## config.mk

```make
export PLATFORM = asap7
export DESIGN_NAME = ro_freq_meter
export DESIGN_NICKNAME = d
export VERILOG_FILES = /design/src/rtl/ro_freq_meter.sv
export SDC_FILE = /design/constraint.sdc
export NUM_CORES = 1
export LEC_CHECK = 0
export ABC_AREA = 1
export BUFFER_PORTS_ARGS = -buffer_cell BUFx2_ASAP7_75t_R
export CAP_MARGIN = 30
export CORE_AREA = 1.5 1.5 15.1 15.3
export CORNER = BC
export CTS_CLUSTER_DIAMETER = 50
export DETAILED_ROUTE_END_ITERATION = 8
export DIE_AREA = 0 0 16.6 16.8
export GPL_TIMING_DRIVEN = 0
export PLACE_DENSITY_LB_ADDON = 0.2
export SYNTH_ARGS = -nofsm -noshare
export SYNTH_HDL_FRONTEND = slang
export SYNTH_SLANG_ARGS = --single-unit
```

## constraint.sdc

```tcl
# times in ps, capacitances in fF
create_clock -name wb_clk_i -period 400 [get_ports wb_clk_i]
set_input_delay 80 -clock wb_clk_i [delete_from_list [all_inputs] [get_ports wb_clk_i]]
set_output_delay 80 -clock wb_clk_i [all_outputs]
set_load 10 [all_outputs]
```

## src/rtl/ro_freq_meter.sv

```systemverilog
// Ring-oscillator frequency meter: selects one oscillator, synchronises it into wb_clk_i
// and counts its rising edges over a programmable gate window.
module ro_freq_meter #(
  parameter int N_CH          = 16,
  parameter int SEL_W         = 4,
  parameter int GATE_W        = 16,
  parameter int CNT_W         = 24,
  parameter int SYNC_STAGES   = 2,
  parameter int SETTLE_CYCLES = 8
) (
  input  logic              wb_clk_i,
  input  logic              wb_rst_i,
  input  logic [N_CH-1:0]   ro_in,
  input  logic [SEL_W-1:0]  ch_sel,
  input  logic [GATE_W-1:0] gate_len,
  input  logic              start,
  input  logic              continuous,
  input  logic              abort,
  output logic              busy,
  output logic              ro_out,
  output logic [SEL_W-1:0]  cur_ch,
  output logic [CNT_W-1:0]  count,
  output logic              count_valid,
  output logic              overflow
);

  localparam int SET_W = $clog2(SETTLE_CYCLES + 1);
  localparam logic [CNT_W-1:0] CNT_MAX = {CNT_W{1'b1}};

  typedef enum logic [1:0] {IDLE, SETTLE, MEASURE} state_t;

  state_t                 state_q;
  logic [SYNC_STAGES-1:0] sync_q;
  logic                   edge_q;
  logic [SET_W-1:0]       settle_q;
  logic [GATE_W-1:0]      gate_q;
  logic [CNT_W-1:0]       cnt_q;
  logic                   ovf_q;
  logic [SEL_W-1:0]       cur_ch_q;
  logic [CNT_W-1:0]       count_q;
  logic                   count_valid_q;
  logic                   overflow_q;

  logic                   sel_bit;
  logic                   edge_det;
  logic [CNT_W-1:0]       cnt_d;
  logic                   ovf_d;
  logic [GATE_W-1:0]      gate_init;

  // Out-of-range channel numbers select a constant 0.
  always_comb begin
    sel_bit = 1'b0;
    for (int i = 0; i < N_CH; i++) begin
      if (cur_ch_q == SEL_W'(i)) sel_bit = ro_in[i];
    end
  end

  always_comb begin
    edge_det  = sync_q[SYNC_STAGES-1] & ~edge_q;
    cnt_d     = cnt_q;
    ovf_d     = ovf_q;
    if (edge_det) begin
      if (cnt_q == CNT_MAX) ovf_d = 1'b1;
      else                  cnt_d = cnt_q + CNT_W'(1);
    end
    gate_init = (gate_len == '0) ? '0 : gate_len - GATE_W'(1);
  end

  always_ff @(posedge wb_clk_i or posedge wb_rst_i) begin
    if (wb_rst_i) begin
      state_q       <= IDLE;
      sync_q        <= '0;
      edge_q        <= 1'b0;
      settle_q      <= '0;
      gate_q        <= '0;
      cnt_q         <= '0;
      ovf_q         <= 1'b0;
      cur_ch_q      <= '0;
      count_q       <= '0;
      count_valid_q <= 1'b0;
      overflow_q    <= 1'b0;
    end else begin
      sync_q        <= {sync_q[SYNC_STAGES-2:0], sel_bit};
      edge_q        <= sync_q[SYNC_STAGES-1];
      count_valid_q <= 1'b0;
      case (state_q)
        IDLE: begin
          if (start && !abort) begin
            cur_ch_q <= ch_sel;
            settle_q <= SET_W'(SETTLE_CYCLES - 1);
            state_q  <= SETTLE;
          end
        end
        SETTLE: begin
          if (abort) begin
            state_q <= IDLE;
          end else if (settle_q == '0) begin
            cnt_q   <= '0;
            ovf_q   <= 1'b0;
            gate_q  <= gate_init;
            state_q <= MEASURE;
          end else begin
            settle_q <= settle_q - SET_W'(1);
          end
        end
        MEASURE: begin
          if (abort) begin
            state_q <= IDLE;
          end else if (gate_q == '0) begin
            // Last counted cycle: its edge is folded into the reported count.
            count_q       <= cnt_d;
            overflow_q    <= ovf_d;
            count_valid_q <= 1'b1;
            cnt_q         <= '0;
            ovf_q         <= 1'b0;
            if (!continuous) begin
              state_q <= IDLE;
            end else if (ch_sel == cur_ch_q) begin
              gate_q <= gate_init;
            end else begin
              cur_ch_q <= ch_sel;
              settle_q <= SET_W'(SETTLE_CYCLES - 1);
              state_q  <= SETTLE;
            end
          end else begin
            cnt_q  <= cnt_d;
            ovf_q  <= ovf_d;
            gate_q <= gate_q - GATE_W'(1);
          end
        end
        default: state_q <= IDLE;
      endcase
    end
  end

  assign busy        = (state_q != IDLE);
  assign ro_out      = sync_q[SYNC_STAGES-1];
  assign cur_ch      = cur_ch_q;
  assign count       = count_q;
  assign count_valid = count_valid_q;
  assign overflow    = overflow_q;

endmodule

```

==> summary.md <==
| Metric | Value |
|---|---|
| GRT overflow | 0 |
| Inserted Clock Buffers | 9 |
| Startpoint types | flip-flop |
| Clk pwr share | 14.6% |
| Post-Route WL | 1.52 mm |
| Critical path origin | gate_q[0] |
| Pre-CTS setup slack | 103 ps |
| Finish-stage setup viols | 0 |
| Placeable Area | 183 um2 |
| Bufs on Longest Clock Path | 2 |
| Tmin final | 279 ps |
| M2 usage | 14.1% |
| Via count | 5,429 |
| M2 wire length | 547 um |
| Sw frac | 44.6% |
| Clock latency on the worst-skew pair | 48 ps |
| Seq cells post-synth | 80 |
| WP buf/inv | 2 |
| Maxcap violations | 0 |
| DR DRC count | 0 |
| CTS resizes | 0 |
| Crit. End Element | flip-flop |
| Peak VDD IR | 3.36 mV |
| Die width | 16.6 um |
| RR Startpoint | gate_q[0] |
| Status | complete, no violations |
| Antenna cell count | 0 |
| Mapped cell area | 81.3 um2 |
| Fmax | 3580 MHz |
| Num rows | 50 |
| Crit path kind | flip-flop to flip-flop |
| Comb power frac | 51.5% |
| Dpl cell area | 93.6 um2 |
| M3 Use GR | 15.2% |
| Hold Path Origin | sync_q[0] |
| CTS tree | built |
| Yosys warns | 1 |
| Worst R2R End | cnt_q[5] |
| Final net count | 811 |
| P_leak | 46.3 nW |
| M4 Resource Use GR | 1.55% |
| Fillers | 1,003 |
| Total global routing track utilization | 6.90% |
| Via density | 6.21 |
| Total net switching power | 618 uW |
| Power Dens Cells | 14,500 nW/um2 |
| Clk_skew | 3.53 ps |
| Crit-path leading delay family | simple AND/OR/NAND/NOR gates |
| Cell count of the worst reg-to-reg path | 10 |
| Worst-Margin Slew | 85.1 ps |
| Top Ports | 73 |
| Chip height | 16.8 um |
| Hold Crit Depth | 1 |
| P&R area growth vs syn | 17.2% |
| Post-synthesis sequential area ratio | 37.3% |
| Final slew viol count | 0 |
| M3 wirelength from detailed routing | 810 um |
| Worst-path maximum fanout | 10 |
| Post-CTS Setup Bufs | 0 |
| DRT iter0 DRCs | 73 |
| Hold EP | sync_q[1] |
| Routed length on M4 | 101 um |
| Register share of total power | 33.8% |
| CTS clk-pin slew, worst paths | 19 ps |
| Routed Antenna Nets | 0 |
| H-tree depth | 3 |
| Final setup TNS | 0 ps |
| CTS sink cnt | 80 |
| Max-slew headroom | 73.4% |
| Yosys cell types | 34 |
| Slowest cell on crit path | DFFASRHQNx1 |
| Layout Cell Area excl Fill | 95.3 um2 |
| GP Congestion | 0.533 |
| FF-to-FF setup slack | 121 ps |
| Number of hold buffers added after CTS | 0 |
| Required time worst endpoint | 435 ps |
| HP Class | flip-flop to flip-flop |
| Clock Root Buffer | BUFx4 |
| Cells after Synth | 606 |
| Vias in the first global route | 5,508 |
| Wire per inst | 1.74 um |
| Port-buffer cells | 72 |
| Fin. Hold Viols | 0 |
| Initial core utilization | 44.4% |
| Post-DP HPWL | 1.21 mm |
| Largest net degree at the start of global routing | 31 |
| Final WS setup | 121 ps |
| Total power | 1.38 mW |
| GRT busiest layer | M3 |
| Mapped Avg Cell Area | 0.134 um2 |
| Worst Path Arrival | 314 ps |
| Total iterations of the first detailed-routing run | 3 |
| Unrepaired setup endpoints after global routing | false |
| Slowest cell delay on critical path | 54 ps |
| Final period util | 69.7% |
| Share of layout cells above drive strength 1 | 24.9% |
| Die ar. | 279 um2 |
| Crit-path cells | NAND2x2 > NOR2x2 > NAND3x2 > NOR3x2 > NAND2x2 > OAI21x1 > NOR2x2 > INVx5 > BUFx12f > OAI21x1 |
| P_int | 767 uW |
| First-pass GRT wire length | 2.53 mm |
-- power by group through the flow --
stage / Combinational [mW] / Clock [mW] / Sequential, mW
floorplan: 0.637 / 0 / 0.470
global route: 0.748 / 0.216 / 0.475
CTS: 0.718 / 0.207 / 0.469
detailed placement: 0.716 / 0 / 0.477
finish: 0.714 / 0.202 / 0.468
global placement: 0.703 / 0 / 0.476
-- sequential cells by signal, indices dropped and copies added, names as in the netlist --
signal / flops
cnt_q: 24
count: 24
count_valid: 1
cur_ch: 4
edge_q: 1
gate_q: 16
overflow: 1
ovf_q: 1
settle_q: 4
state_q: 2
sync_q: 2
-- worst register-to-register path: cells and delay by family (launching register included) --
| kind | cells | stage delay, ps |
|---|---|---|
| flip-flops | 1 | 54 |
| AND/OR/NAND/NOR | 6 | 125 |
| buffers and inverters | 2 | 40 |
| AO/OA/AOI/OAI | 2 | 47 |
-- metal layers --
metal  up-vias  share of wire [%]
M7           -                  0
M5           0                4.0
M6           0                  0
M3         210                 53
M2        2978                 36
M4          60                6.6
M1        2181                  -
-- worst max-delay path by stage --
| stage | end | slack, ps | depth (start not counted) |
|---|---|---|---|
| final | cnt_q[5] | 121 | 10 |
| after global routing | cnt_q[5] | 110 | 10 |
| after CTS | cnt_q[5] | 122 | 10 |
| after detailed placement | gate_q[1] | 103 | 10 |
| after global placement | gate_q[1] | 105 | 10 |
| after floorplan | gate_q[10] | 138 | 9 |
-- cells by family after synthesis --
| logic type | after synthesis | synth area share [%] |
|---|---|---|
| xor gates and xnor gates | 32 | 6.31 |
| other | 1 | 0.0538 |
| DFF | 80 | 37.3 |
| buffers and inverters | 124 | 7.98 |
| AOI/OAI and AO/OA | 160 | 22.8 |
| and+or+nand+nor | 209 | 25.6 |
-- through the flow --
step / hold WS (ps) / cells / util [%]
5_1_grt: 33.1 / 874 / 52.1
4_1_cts: 32.1 / 874 / 52.1
2_1_floorplan: 30.8 / 685 / -
3_3_place_gp: 31.1 / 857 / 50.8
3_5_place_dp: 32.0 / 859 / 51.1
6_report: 31.4 / 874 / 52.1
-- final cells by class --
class / count / area [um2] / area share (%)
Buffer: 19 / 1.78 / 1.87
Clock buffer: 13 / 1.57 / 1.65
Clock inverter: 2 / 0.146 / 0.153
Inverter: 105 / 4.72 / 4.96
Multi-Input combinational cell: 401 / 44.4 / 46.6
Sequential cell: 80 / 30.3 / 31.8
Tap cell: 100 / 2.92 / 3.06
Tie cell: 80 / 3.50 / 3.67
Timing Repair Buffer: 74 / 5.89 / 6.18
-- cell usage in the layout, fill, tap and decap left out, drive strengths merged --
| cell type | count |
|---|---|
| BUF | 106 |
| NAND3 | 13 |
| DFFASRHQN | 80 |
| TIEHI | 80 |
| AOI21 | 51 |
| NOR3 | 7 |
| OAI22 | 11 |
| XOR2 | 27 |
| OA21 | 10 |
| OA211 | 1 |
| INV | 107 |
| NOR2 | 60 |
| AO221 | 1 |
| AO22 | 9 |
| AO21 | 20 |
| AOI211 | 1 |
| XNOR2 | 5 |
| OAI21 | 55 |
| OR2 | 3 |
| NAND2 | 79 |
| OR4 | 5 |
| AOI22 | 1 |
| AND3 | 16 |
| AND2 | 21 |
| AND4 | 5 |
-- synthesized netlist by cell type --
library cell  count  area (um2)
NOR3x2            1       0.292
NOR3x1            6       0.962
INVx2             4       0.233
NAND3x2           2       0.583
NOR2x2            6       0.875
AO221x1           1       0.146
OR4x1             5       0.510
OAI22x1          11        1.60
AND2x2           21        1.84
NAND2x1          76        6.65
AND4x1            5       0.510
BUFx12f           1       0.262
OR2x2             3       0.262
AOI22x1           1       0.146
OA211x2           1       0.117
TIEHIx1           1      0.0437
XNOR2x2           5       0.802
INVx1           100        4.37
AOI211x1          1       0.175
XOR2x2           27        4.33
INVx5             1       0.102
DFFASRHQNx1      80        30.3
AND3x1           16        1.40
BUFx6f            2       0.292
NAND2x2           3       0.437
BUFx2            12       0.875
OAI21x1          55        6.42
AO21x1           20        1.75
NOR2x1           54        4.72
BUFx3             4       0.350
AOI21x1          51        5.95
AO22x1            9        1.18
NAND3x1          11        1.76
OA21x2           10        1.02
Note: power is estimated with default switching activity, not from simulation.
